**config.mk**
```make
export PLATFORM = asap7
export DESIGN_NAME = instruction_fetch_queue
export DESIGN_NICKNAME = d
export VERILOG_FILES = /design/src/rtl/instruction_fetch_queue.sv
export SDC_FILE = /design/constraint.sdc
export NUM_CORES = 1
export LEC_CHECK = 0
export BUFFER_PORTS_ARGS = -buffer_cell BUFx2_ASAP7_75t_R
export CAP_MARGIN = 40
export CORE_ASPECT_RATIO = 1.4
export CORE_MARGIN = 1
export CORE_UTILIZATION = 35
export CORNER = BC
export CTS_BUF_LIST = BUFx8_ASAP7_75t_R
export CTS_CLUSTER_DIAMETER = 8
export DETAILED_ROUTE_END_ITERATION = 10
export PLACE_DENSITY = 0.55
export SYNTH_ARGS = -nofsm -noshare
export SYNTH_HDL_FRONTEND = slang
export SYNTH_SLANG_ARGS = --single-unit
```
**constraint.sdc**
```tcl
# times in ps, capacitances in fF
create_clock -name clk -period 273 [get_ports clk]
set_clock_uncertainty 5 [all_clocks]
set_input_delay 54.6 -clock clk [delete_from_list [all_inputs] [get_ports clk]]
set_output_delay 54.6 -clock clk [all_outputs]
set_load 0.5 [all_outputs]
```
**src/rtl/instruction_fetch_queue.sv**
```systemverilog
// instruction_fetch_queue: fetches one instruction at a time from imem and queues {pc, word} for decode
//  clk          rising-edge clock
//  rst          asynchronous active-low reset
//  pc_in        fetch address from the program counter
//  pc_valid     pc_in is a fetch candidate this cycle
//  pc_stall     1 = address not accepted, PC must hold
//  flush        taken branch: drop queued words and the in-flight fetch
//  imem_req     read request to instruction memory, held until imem_ack
//  imem_addr    word-aligned read address
//  imem_ack     memory returns imem_rdata this cycle
//  imem_rdata   instruction word
//  instr_out    instruction at queue head (0 when empty)
//  instr_pc     PC of the instruction at queue head (0 when empty)
//  instr_valid  queue head valid
//  instr_ready  decode consumes the head when instr_valid=1
//  count        occupied queue entries, 0..DEPTH
module instruction_fetch_queue #(
   parameter int DEPTH  = 4,
   parameter int ADDR_W = 32,
   parameter int DATA_W = 32
) (
   input  logic                     clk,
   input  logic                     rst,
   input  logic [ADDR_W-1:0]        pc_in,
   input  logic                     pc_valid,
   output logic                     pc_stall,
   input  logic                     flush,
   output logic                     imem_req,
   output logic [ADDR_W-1:0]        imem_addr,
   input  logic                     imem_ack,
   input  logic [DATA_W-1:0]        imem_rdata,
   output logic [DATA_W-1:0]        instr_out,
   output logic [ADDR_W-1:0]        instr_pc,
   output logic                     instr_valid,
   input  logic                     instr_ready,
   output logic [$clog2(DEPTH):0]   count
);
   localparam int PW = $clog2(DEPTH);
   localparam logic [PW:0] FULL = (PW+1)'(DEPTH);
   typedef enum logic [1:0] {IDLE, REQ, DISCARD} state_t;
   state_t            state, state_nx;
   logic [ADDR_W-1:0] tag;
   logic [DATA_W-1:0] data_mem [DEPTH];
   logic [ADDR_W-1:0] pc_mem   [DEPTH];
   logic [PW-1:0]     head, tail;
   logic              accept, push, pop;
   // stall is forced while reset is asserted so the PC never advances into a dead queue
   assign pc_stall    = !rst || !(state == IDLE && count != FULL && !flush);
   assign accept      = pc_valid && !pc_stall;
   // a word returning together with flush belongs to the abandoned path
   assign push        = state == REQ && imem_ack && !flush;
   assign pop         = instr_valid && instr_ready && !flush;
   // the request stays up through DISCARD: memory must see its ack before we let go
   assign imem_req    = state != IDLE;
   assign instr_valid = count != '0;
   assign instr_out   = instr_valid ? data_mem[head] : '0;
   assign instr_pc    = instr_valid ? pc_mem[head] : '0;
   always_comb begin
      state_nx = state;
      case (state)
         IDLE:    state_nx = accept ? REQ : IDLE;
         REQ:     state_nx = imem_ack ? IDLE : (flush ? DISCARD : REQ);
         DISCARD: state_nx = imem_ack ? IDLE : DISCARD;
         default: state_nx = IDLE;
      endcase
   end
   always_ff @(posedge clk or negedge rst) begin
      if (!rst) begin
         state     <= IDLE;
         imem_addr <= '0;
         tag       <= '0;
         head      <= '0;
         tail      <= '0;
         count     <= '0;
      end else begin
         state <= state_nx;
         if (accept) begin
            imem_addr <= {pc_in[ADDR_W-1:2], 2'b00};
            tag       <= pc_in;
         end
         if (flush) begin
            head  <= '0;
            tail  <= '0;
            count <= '0;
         end else begin
            if (push) tail <= tail + 1'b1;
            if (pop) head <= head + 1'b1;
            count <= count + {PW'(0), push} - {PW'(0), pop};
         end
      end
   end
   always_ff @(posedge clk) begin
      if (push) begin
         data_mem[tail] <= imem_rdata;
         pc_mem[tail]   <= tag;
      end
   end
endmodule

```
[Word level (Yosys, flattened, before mapping)]
Memories as Yosys holds them, arrays and structs flattened.
Index checks and enable logic that the tools add are counted.
Widths: inputs -> output; s select.
Storage, ports and cells
  register bits: 71
  bits in writable memories: 256
  bits of input ports: 70
  output and inout bits: 102
  logic and storage cells: 46
  memories: 2
Operators by class
  $add $sub $neg: 4
  eq/ne operators: 3
  muxes and demuxes: 14
  reductions and logical operators: 17
Memories
  data_mem: words 4, bits a word 32, read ports 1, clocked after memory_dff 0, wr ports 1, RTL line 43  | logic [DATA_W-1:0] data_mem [DEPTH];
  pc_mem: words 4, bits a word 32, read ports 1, clocked after memory_dff 0, wr ports 1, RTL line 44  | logic [ADDR_W-1:0] pc_mem [DEPTH];
Operators with widths (count)
  $mux 32: 2
  $mux 2: 7
  $logic_and 1x1->1: 7
  $pmux 2 s3: 1
  $reduce_bool 2->1: 3
  $add 2x1->2 const B: 2
  $logic_not 1->1: 4
  $add 3x1->3: 1
  $mux 1: 3
  $mux 3: 1
  $ne 3x3->1 const B: 1
  $reduce_bool 3->1: 1
  $sub 3x1->3: 1
  $eq 2x1->1 const B: 1
  $eq 2x2->1 const B: 1
  $logic_not 2->1: 1
  $logic_or 1x1->1: 1

[Logic depth before layout (Yosys ltp)]
Gate-level depths: netlist of run 1.
  depth in word-level cells: 9
  depth in mapped cells: 9
  mapped depth without buffers: 8

[Worst setup path before layout of run 1]
OpenSTA, ideal clock, no wires.
  kind: register to register
  start point: register state[0]
  end point: register count[2]
  setup time: 14.6 ps
  arrival time: 242.7 ps
  data required time: 253.4 ps
  slack: 10.6 ps
  cell stages (with the launch flop): 10
  buffers on the path: 1
  clock period less this slack: 262.4 ps
  cell sequence: DFFASRHQNx1 INVx1 AND3x1 BUFx2 XNOR2x2 OR3x1 FAx1 XNOR2x2 XNOR2x2 AND2x2
Between the ends
  word-level cells in the longest chain between the ends: 6
Ends and longest elaborated chain
  start, declared: RTL line 41  | state_t state, state_nx;
  start signal, assigned: RTL line 76  | state <= state_nx;
  $eq 2x1->1: RTL line 51  | assign push = state == REQ && imem_ack && !flush;
  $logic_and 1x1->1 (2 in a row): RTL line 51
  $add 3x1->3: RTL line 88  | count <= count + {PW'(0), push} - {PW'(0), pop};
  $sub 3x1->3: RTL line 88
  $mux 3: RTL line 81  | if (flush) begin
  end signal, assigned: RTL line 88
  end, declared: RTL line 36  | output logic [$clog2(DEPTH):0] count
No other way between the ends.
A chain may end at the register's enable or synchronous reset.

[Worst setup path in the final report of run 1]
  start point: register head[0]
  end point: output instr_pc[11]
Between the ends
  word-level cells in the longest chain between the ends: 2
Ends and longest elaborated chain
  start, declared: RTL line 45  | logic [PW-1:0] head, tail;
  start signal, assigned: RTL line 87  | if (pop) head <= head + 1'b1;
  $mem_v2 4x32
  $mux 32: RTL line 57  | assign instr_pc = instr_valid ? pc_mem[head] : '0;
  end, declared: RTL line 33  | output logic [ADDR_W-1:0] instr_pc,
No other way between the ends.

==> run metrics, run 1 <==
clock latency of the later-clocked register in the worst-skew pair 64 ps; area of the mapped netlist 202 µm²; worst-case headroom to the max-slew limit 0.655; post-synthesis area per instance 0.129 µm²; number of nets at the end of the flow 1,818; worst-case register-to-register setup slack 40 ps; Worst Path Required 213 ps; maximum fanout count along the critical path 19; number of global-route vias before repair 12,857; R2R Path Start count[1]; TritonRoute pass-1 iters 3; total track usage 0.0825; number of warnings issued by yosys 1; drt initial violations 166; upper clock frequency limit 3380 MHz; critical-path cell list BUFx10 -> BUFx16f -> NAND2x2 -> OA211x2 -> OA21x2 -> BUFx3; area taken by flip-flops and latches 90.2 µm²; starting utilization of the core area 0.352; kind of launch point of the worst setup path register; Core Area 574 µm²; M2 global-route usage 0.188; vias 13,887; floorplan die width 22.3 µm; overall routed net length 4.76 mm; failing checks setup timing; WL M4 352 µm; launch point of the critical path head[0]; critical path endpoint category output pin; most frequently used flop master after synthesis DFFHQNx1_ASAP7_75t_R; path class of the lowest-slack min-delay path in -> reg; capturing point of the worst reg2reg path count[2]; Die H 30.4 µm; M2 wire length 1.96 mm; final hold viol count 0; utilization after layout 0.402; area used by multi-input combinational logic 93.5 µm²; commonest cells after routing, fill and taps aside DFFHQNx1_ASAP7_75t_R, NAND2x1_ASAP7_75t_R, INVx1_ASAP7_75t_R, BUFx2_ASAP7_75t_R, OA21x2_ASAP7_75t_R; transition time of the tightest slew-check pin 110 ps; Placed Area 216 µm²; Post-route DRC 0; slack of the critical path -22.9 ps; Static Leakage 161 nW; site row count 105; register bit count reported by yosys 297; XOR/XNOR share of the synthesized area 0.00397; most common cell after layout, fill and taps aside DFFHQNx1_ASAP7_75t_R; worst reg2reg path depth 9; pre-CTS setup slack 27.4 ps; WP data arrival 236 ps; global-route congestion overflow total 0; count of endpoints failing setup in the final report 64; clock tree root driver cell BUFx8_ASAP7_75t_R; setup repair after global routing missed its margin true; maximum number of pins on one net before global-route repair 55; synthesis-to-layout area growth 14.2%; HPWL after DPL 2.90 mm; critical path class reg -> out; main combinational cell family by area after synthesis compound AO/OA/AOI/OAI gates; area of the die 679 µm²; clock-pin slew on the worst setup and hold paths 12 ps; total of buffers placed on input and output ports 169; M4 track demand over resource in global routing 0.0229; ys async rst share 0.138; Vias per Instance 7.02; min cycle time layout 296 ps; fraction of layout cells with a size suffix above 1 0.420; filler instances 2,888; clk buf depth 3; total power draw 6.53 mW; final period utilization 1.08; routability cong. 0.519; total count of max-transition violations in the final report 0; CTS HTree Levels 2; number of inserted diodes 0; simple-gate share of the synthesized area 0.203; Avg WL per Cell 2.41 µm; post-layout instance area 231 µm²; TritonCTS Buffers 36; worst vdd rail ir drop 6720 µV; synthesized-area fraction occupied by ao, oa, aoi and oai cells 0.246; max-cap violation count 0; adder and majority gate portion of the synthesized area 0.00101; routed length on M3 2.29 mm; number of instances in the synthesized netlist 1,566; Ports 172; status complete, but fails checks; number of sinks driven by the clock tree 297; M3 Track Usage GR 0.169; capturing element of the worst setup path instr_pc[11]; fraction of the yosys area taken by sequential cells 0.446; Netlist cell types 32; Antenna Nets Post-Route 0; largest stage delay on the critical path 50 ps; CTS tree done; ratio of total power to cell area 28,300 nW/µm²; first-pass GRT wire length 7.11 mm; most used routing layer M2; library cell contributing the largest single delay on the critical path DFFASRHQNx1_ASAP7_75t_R
registers in the layout, summed over array words and instances (netlist names):
signal,flops
pc_mem,128
tail,2
state,2
count,3
head,2
data_mem,128
tag,32
repair_timing:
action | 4_1_cts | 5_1_grt
setup buffers | 10 | 4
gates cloned | 4 | 4
hold buffers | 15 | 2
setup endpoints to repair | 66 | 66
hold endpoints to repair | 20 | 2
resized for setup | 40 | 54
pin swaps | 1 | 19
worst min-delay path by stage:
stage / start / end / cells after the start
floorplan: pc_mem[2][0] / pc_mem[2][0] / 1
detailed placement: pc_mem[2][30] / pc_mem[2][30] / 1
global route: imem_rdata[28] / data_mem[0][28] / 2
finish: imem_rdata[17] / data_mem[2][17] / 2
CTS: imem_rdata[19] / data_mem[2][19] / 2
global placement: pc_mem[2][25] / pc_mem[2][25] / 1
stage by stage:
step / std cells / hold slack [ps] / setup TNS (ps)
2_1_floorplan: 1607 / 30.5 / 0
3_3_place_gp: 1881 / 31.1 / 0
3_5_place_dp: 1881 / 31.5 / 0
4_1_cts: 1969 / 0.00595 / -1047
5_1_grt: 1978 / 0.189 / -1661
6_report: 1978 / 4.79 / -1021
routing by layer:
layer | part of all wire | up-vias
M1 | - | 5421
M2 | 0.41 | 7725
M3 | 0.48 | 616
M4 | 0.074 | 125
M5 | 0.033 | 0
M6 | 0 | 0
M7 | 0 | -
where the power goes:
| part | total, mW | leakage [nW] | switching (mW) | internal, mW |
|---|---|---|---|---|
| logic | 2.72 | 111 | 1.13 | 1.58 |
| registers | 2.54 | 43.1 | 0.332 | 2.20 |
| clock network | 1.27 | 6.52 | 0.607 | 0.667 |
synthesized netlist by cell type, types with 6 or more instances:
master,count,area [µm²]
NOR2x1_ASAP7_75t_R,63,5.51
DFFHQNx1_ASAP7_75t_R,256,74.6
AND2x2_ASAP7_75t_R,101,8.84
OA21x2_ASAP7_75t_R,163,16.6
NAND2x1_ASAP7_75t_R,231,20.2
INVx1_ASAP7_75t_R,168,7.35
BUFx6f_ASAP7_75t_R,9,1.31
BUFx2_ASAP7_75t_R,111,8.09
OR3x1_ASAP7_75t_R,6,0.525
OA211x2_ASAP7_75t_R,128,14.9
AOI21x1_ASAP7_75t_R,33,3.85
BUFx3_ASAP7_75t_R,29,2.54
DFFASRHQNx1_ASAP7_75t_R,41,15.5
AO21x1_ASAP7_75t_R,159,13.9
AND4x1_ASAP7_75t_R,33,3.37
AND3x1_ASAP7_75t_R,6,0.525
worst max-delay path, delay by kind of cell (launching register included):
| family | cells | cell delay (ps) |
|---|---|---|
| buf+inv | 3 | 56 |
| flops | 1 | 50 |
| simple gates | 1 | 7 |
| compound gates | 2 | 44 |
cell type report:
| cell class | instances | area share |
|---|---|---|
| sequential | 297 | 0.390 |
| tap | 210 | 0.0265 |
| tie | 43 | 0.00814 |
| clock inverter | 20 | 0.00568 |
| clock buffer | 39 | 0.0295 |
| inverter | 171 | 0.0329 |
| multi-input combinational | 942 | 0.405 |
| timing repair buffer | 256 | 0.102 |
kinds of logic (layout without fill, tap and decap cells):
family | after synthesis | count (layout)
AND/OR/NAND/NOR | 450 | 450
AO/OA/AOI/OAI | 486 | 486
adder cells (fa/ha/maj) | 1 | 1
other | 2 | 43
XOR/XNOR | 5 | 5
flip-flops | 297 | 297
buffers and inverters | 325 | 486
No activity file was read; power rests on OpenSTA's default activity.
==> run 2: changes to the inputs <==
--- a/config.mk
+++ b/config.mk
@@ -7,6 +7,8 @@
 export LEC_CHECK = 0
 export BUFFER_PORTS_ARGS = -buffer_cell BUFx2_ASAP7_75t_R
 export CAP_MARGIN = 40
+export CELL_PAD_IN_SITES_DETAIL_PLACEMENT = 1
+export CELL_PAD_IN_SITES_GLOBAL_PLACEMENT = 2
 export CORE_ASPECT_RATIO = 1.4
 export CORE_MARGIN = 1
 export CORE_UTILIZATION = 35
@@ -14,7 +16,7 @@
 export CTS_BUF_LIST = BUFx8_ASAP7_75t_R
 export CTS_CLUSTER_DIAMETER = 8
 export DETAILED_ROUTE_END_ITERATION = 10
-export PLACE_DENSITY = 0.55
+export PLACE_DENSITY = 0.76
 export SYNTH_ARGS = -nofsm -noshare
 export SYNTH_HDL_FRONTEND = slang
 export SYNTH_SLANG_ARGS = --single-unit
==> run 2 against run 1 <==
Effect of this change:
- the flow still finishes with violations (setup timing)
- routed wire length increased by 3.6%
- utilization increased by 0.54 points
- global-route usage is 0.33 points higher
- combinational power rose by 6%
- setup slack improved by 2.8 ps
- non-clock buffer count up 3
- power rose by 5.2%
- sequential share of layout area shrank 0.51 points
- clock-buffer cell count up 12
- register-to-register slack worse by 3 ps
- cell count up 0.46%
- largest cell class unchanged
==> run metrics, run 2 (same netlist as run 1, synthesis figures left out) <==
number of inserted diodes 0; fraction of layout cells with a size suffix above 1 0.414; maximum number of pins on one net before global-route repair 67; number of sinks driven by the clock tree 297; topmost layer with routed signal wires M5; M2 wire length 2.00 mm; Post-route DRC 0; pre-CTS setup slack 27.6 ps; Worst Path Required 213 ps; transition time of the tightest slew-check pin 118 ps; overall routed net length 4.93 mm; maximum fanout count along the critical path 7; number of global-route vias before repair 13,438; WL M4 334 µm; total instance count after detailed placement 1,872; worst reg2reg path depth 8; worst-case headroom to the max-slew limit 0.632; HPWL after DPL 2.90 mm; routed length on M3 2.48 mm; synthesis-to-layout area growth 15.8%; floorplan die width 22.3 µm; first-pass GRT wire length 7.41 mm; final period utilization 1.07; end point of the worst hold path data_mem[0][4]; failing checks setup timing; worst-case register-to-register setup slack 36 ps; R2R Path Start state[0]; area of the die 679 µm²; final hold viol count 0; Antenna Nets Post-Route 0; kind of launch point of the worst setup path register; clock tree root driver cell BUFx8_ASAP7_75t_R; critical path endpoint category output pin; start point of the worst min-delay path imem_rdata[4]; total track usage 0.0858; site row count 105; utilization after layout 0.408; Die H 30.4 µm; post-layout instance area 234 µm²; total count of max-transition violations in the final report 0; Placed Area 215 µm²; most common cell after layout, fill and taps aside DFFHQNx1_ASAP7_75t_R; total of buffers placed on input and output ports 169; Static Leakage 166 nW; Worst Hold Depth 2; Ports 172; clk buf depth 3; launch point of the critical path head[0]; setup repair after global routing missed its margin true; Core Area 574 µm²; routability cong. 0.523; path class of the lowest-slack min-delay path in -> reg; max-cap violation count 0; vias 13,957; min cycle time layout 293 ps; capturing point of the worst reg2reg path count[2]; drt initial violations 228; status complete, but fails checks; CTS tree done; worst vdd rail ir drop 7460 µV; slack of the critical path -20.2 ps; critical path class reg -> out; largest registers data_mem: 128 flops, pc_mem: 128 flops, tag: 32 flops; commonest cells after routing, fill and taps aside DFFHQNx1_ASAP7_75t_R, NAND2x1_ASAP7_75t_R, INVx1_ASAP7_75t_R, BUFx2_ASAP7_75t_R, OA21x2_ASAP7_75t_R; clock-pin slew on the worst setup and hold paths 12 ps; Avg WL per Cell 2.48 µm; count of endpoints failing setup in the final report 64; Layout Cells excl Fill 1,987; Total Neg Setup Slack -921 ps; clock latency of the later-clocked register in the worst-skew pair 64 ps; Final Hold Slack 4.74 ps; WP data arrival 234 ps; starting utilization of the core area 0.352; number of nets at the end of the flow 1,821; upper clock frequency limit 3410 MHz; TritonCTS Buffers 36; Vias per Instance 7.02; global-route congestion overflow total 0; ratio of total power to cell area 29,300 nW/µm²; total power draw 6.87 mW; CTS HTree Levels 2; TritonRoute pass-1 iters 4
run 2: changes by cell type in the layout (fill, tap and decap cells not counted), sizes merged:
cell and change:
CKINVDC -1, BUF +15, INV -5
run 2: worst max-delay path by stage:
stage	slack, ps	to	depth (start not counted)
finish	-20	instr_pc[12]	7
global route	-29	instr_pc[28]	7
CTS	-23	instr_pc[28]	7
detailed placement	28	count[2]	8
global placement	28	count[2]	8
floorplan	11	count[2]	9
run 2: cell type report:
cell class | instances | area, µm²
clock buffer | 51 | 8.92
clock inverter | 14 | 0.729
fill | 3478 | 340
inverter | 171 | 7.57
multi-input combinational | 942 | 92.5
sequential | 297 | 90.2
tap | 210 | 6.12
tie | 43 | 1.88
timing repair buffer | 259 | 26.2
run 2: timing repair:
item,in CTS,in global routing
gates cloned,12,5
endpoints found under the hold margin,24,2
endpoints found under the setup margin,65,65
hold buffers,14,2
gates resized for setup,49,23
pin swaps,3,2
setup buffers,13,4
run 2: routing by layer:
layer / up-vias / GRT usage
M6: 0 / 0
M4: 106 / 0.0232
M3: 517 / 0.184
M7: - / 0
M5: 0 / 0.0173
M2: 7901 / 0.190
M1: 5433 / -
run 2: power by group:
| part | internal (mW) | switching, mW | leakage, nW | total, mW |
|---|---|---|---|---|
| clock network | 0.854 | 0.616 | 8.12 | 1.47 |
| logic | 1.71 | 1.16 | 115 | 2.87 |
| registers | 2.20 | 0.320 | 43.1 | 2.52 |
run 2: critical path, cell delays in order, from the launching register on:
cell and delay, ps:
DFFASRHQNx1_ASAP7_75t_R 48, BUFx6f_ASAP7_75t_R 18, BUFx6f_ASAP7_75t_R 15, BUFx16f_ASAP7_75t_R 19, NAND2x1_ASAP7_75t_R 6, OA211x2_ASAP7_75t_R 25
OA21x2_ASAP7_75t_R 17, BUFx2_ASAP7_75t_R 13
==> run 3: changes to the inputs <==
--- a/config.mk
+++ b/config.mk
@@ -16,6 +16,7 @@
 export CTS_BUF_LIST = BUFx8_ASAP7_75t_R
 export CTS_CLUSTER_DIAMETER = 8
 export DETAILED_ROUTE_END_ITERATION = 10
+export GPL_TIMING_DRIVEN = 0
 export PLACE_DENSITY = 0.76
 export SYNTH_ARGS = -nofsm -noshare
 export SYNTH_HDL_FRONTEND = slang
==> run 3 against run 2 <==
Effect of this change:
- the flow still finishes with violations (setup timing)
- combinational power grew 5%
- sequential share of layout area decreased by 0.62 points
- worst hold slack got worse by 0.50 ps
- non-clock buffer count rose by 88
- utilization increased by 0.67 points
- flip-flop and latch count stayed put
- die area stayed put
- routed wire length increased by 13%
- global-route usage increased by 1.1 points
- power is 0.16% higher
- register-to-register slack worse by 25 ps
- largest cell class unchanged
- highest routed layer unchanged
==> run metrics, run 3 (same netlist as run 1, synthesis figures left out) <==
Placed Area 222 µm²; utilization after layout 0.414; critical path endpoint category output pin; area taken by flip-flops and latches 90.2 µm²; post-layout instance area 238 µm²; most repeated library cell on the critical path BUFx12f_ASAP7_75t_R; fraction of layout cells with a size suffix above 1 0.433; Core Area 574 µm²; largest delay contributor family on the critical path buffers and inverters; total track usage 0.0968; largest stage delay on the critical path 42 ps; largest registers data_mem: 128 flops, pc_mem: 128 flops, tag: 32 flops; overall routed net length 5.57 mm; most used routing layer M2; Die H 30.4 µm; final period utilization 1.07; number of sinks driven by the clock tree 297; setup repair after global routing missed its margin true; total of buffers placed on input and output ports 167; critical path class reg -> out; kind of launch point of the worst setup path register; min cycle time layout 291 ps; CTS HTree Levels 2; maximum fanout count along the critical path 9; global-route congestion overflow total 0; total count of max-transition violations in the final report 0; Vias per Instance 7.05; commonest cells after routing, fill and taps aside DFFHQNx1_ASAP7_75t_R, NAND2x1_ASAP7_75t_R, BUFx2_ASAP7_75t_R, INVx1_ASAP7_75t_R, OA21x2_ASAP7_75t_R; transition time of the tightest slew-check pin 90.1 ps; M2 global-route usage 0.215; area used by multi-input combinational logic 91.8 µm²; library cell contributing the largest single delay on the critical path DFFASRHQNx1_ASAP7_75t_R; TritonCTS Buffers 36; area of the die 679 µm²; path class of the lowest-slack min-delay path in -> reg; HPWL after DPL 3.90 mm; Post-route DRC 0; total instance count after detailed placement 1,984; total power draw 6.88 mW; clock-pin slew on the worst setup and hold paths 13 ps; first-pass GRT wire length 8.20 mm; upper clock frequency limit 3430 MHz; worst vdd rail ir drop 6600 µV; Antenna Nets Post-Route 0; ratio of total power to cell area 28,900 nW/µm²; number of global-route vias before repair 14,043; clk buf depth 3; WP data arrival 232 ps; Ports 172; Total Neg Setup Slack -948 ps; Static Leakage 169 nW; worst-case headroom to the max-slew limit 0.718; critical-path cell list BUFx6f -> BUFx12f -> BUFx12f -> NAND2x1 -> OA211x2 -> OA21x2 -> BUFx3; floorplan die width 22.3 µm; clock latency of the later-clocked register in the worst-skew pair 62 ps; site row count 105; number of inserted diodes 0; slack of the critical path -18.2 ps; clock tree root driver cell BUFx8_ASAP7_75t_R; vias 14,602; worst path bufs/invs 4; Layout Cells excl Fill 2,072; failing checks setup timing; TritonRoute pass-1 iters 4; Avg WL per Cell 2.69 µm; Worst Path Required 213 ps; starting utilization of the core area 0.352; synthesis-to-layout area growth 17.6%; drt initial violations 169; most common cell after layout, fill and taps aside DFFHQNx1_ASAP7_75t_R; M4 track demand over resource in global routing 0.0231; status complete, but fails checks; max-cap violation count 0; Final Hold Slack 4.25 ps; final hold viol count 0; filler instances 3,562; maximum number of pins on one net before global-route repair 43; CTS tree done; M3 Track Usage GR 0.210; routability cong. 0.556; count of endpoints failing setup in the final report 64; number of nets at the end of the flow 1,909; pre-CTS setup slack -24.2 ps
## run 3: cell types whose count changed in the layout (fill, tap and decap cells not counted), sizes merged
cell	before	now
INV	185	189
BUF	310	391
## run 3: routing by layer
metal  routed length [µm]  share of wire
M7                      0              0
M6                      0              0
M5                    132          0.024
M4                    370          0.066
M3                   2840           0.51
M2                   2230           0.40
## run 3: final timing paths
check / startpoint / to / slack [ps] / depth (start not counted)
max in group asynchronous: rst / tag[25] / 216 / 3
min reg2reg: pc_mem[2][20] / pc_mem[2][20] / 32 / 1
max reg2reg: state[0] / count[2] / 11 / 9
min in group asynchronous: rst / tag[21] / 5 / 2
max: head[0] / instr_pc[30] / -18 / 7
min: imem_rdata[26] / data_mem[0][26] / 4 / 2
## run 3: cell type report
cell class | instances | share of cell area
buffer | 152 | 0.0651
clock buffer | 44 | 0.0324
clock inverter | 18 | 0.00374
inverter | 171 | 0.0318
multi-input combinational | 942 | 0.386
sequential | 297 | 0.379
tap | 210 | 0.0257
tie | 43 | 0.00791
timing repair buffer | 195 | 0.0686
## run 3: worst register-to-register path, stage delays in order, from the launching register on
cell and delay, ps:
DFFASRHQNx1_ASAP7_75t_R 52, INVx1_ASAP7_75t_R 15, AND3x1_ASAP7_75t_R 18, BUFx2_ASAP7_75t_R 22, XNOR2x2_ASAP7_75t_R 28, OR3x1_ASAP7_75t_R 26, FAx1_ASAP7_75t_R 21, XNOR2x2_ASAP7_75t_R 29
XNOR2x2_ASAP7_75t_R 20, AND2x2_ASAP7_75t_R 14
## run 3: power by group
group	total [mW]	internal [mW]	switching, mW
sequential	2.52	2.20	0.317
clock	1.35	0.742	0.612
combinational	3.00	1.78	1.22
## run 3: repair_timing
item	in CTS	in global routing
hold buffers	2	2
setup buffers	6	9
setup endpoints to repair	66	67
gates cloned	5	4
endpoints found under the hold margin	8	7
pin swaps	3	0
gates resized for setup	139	27
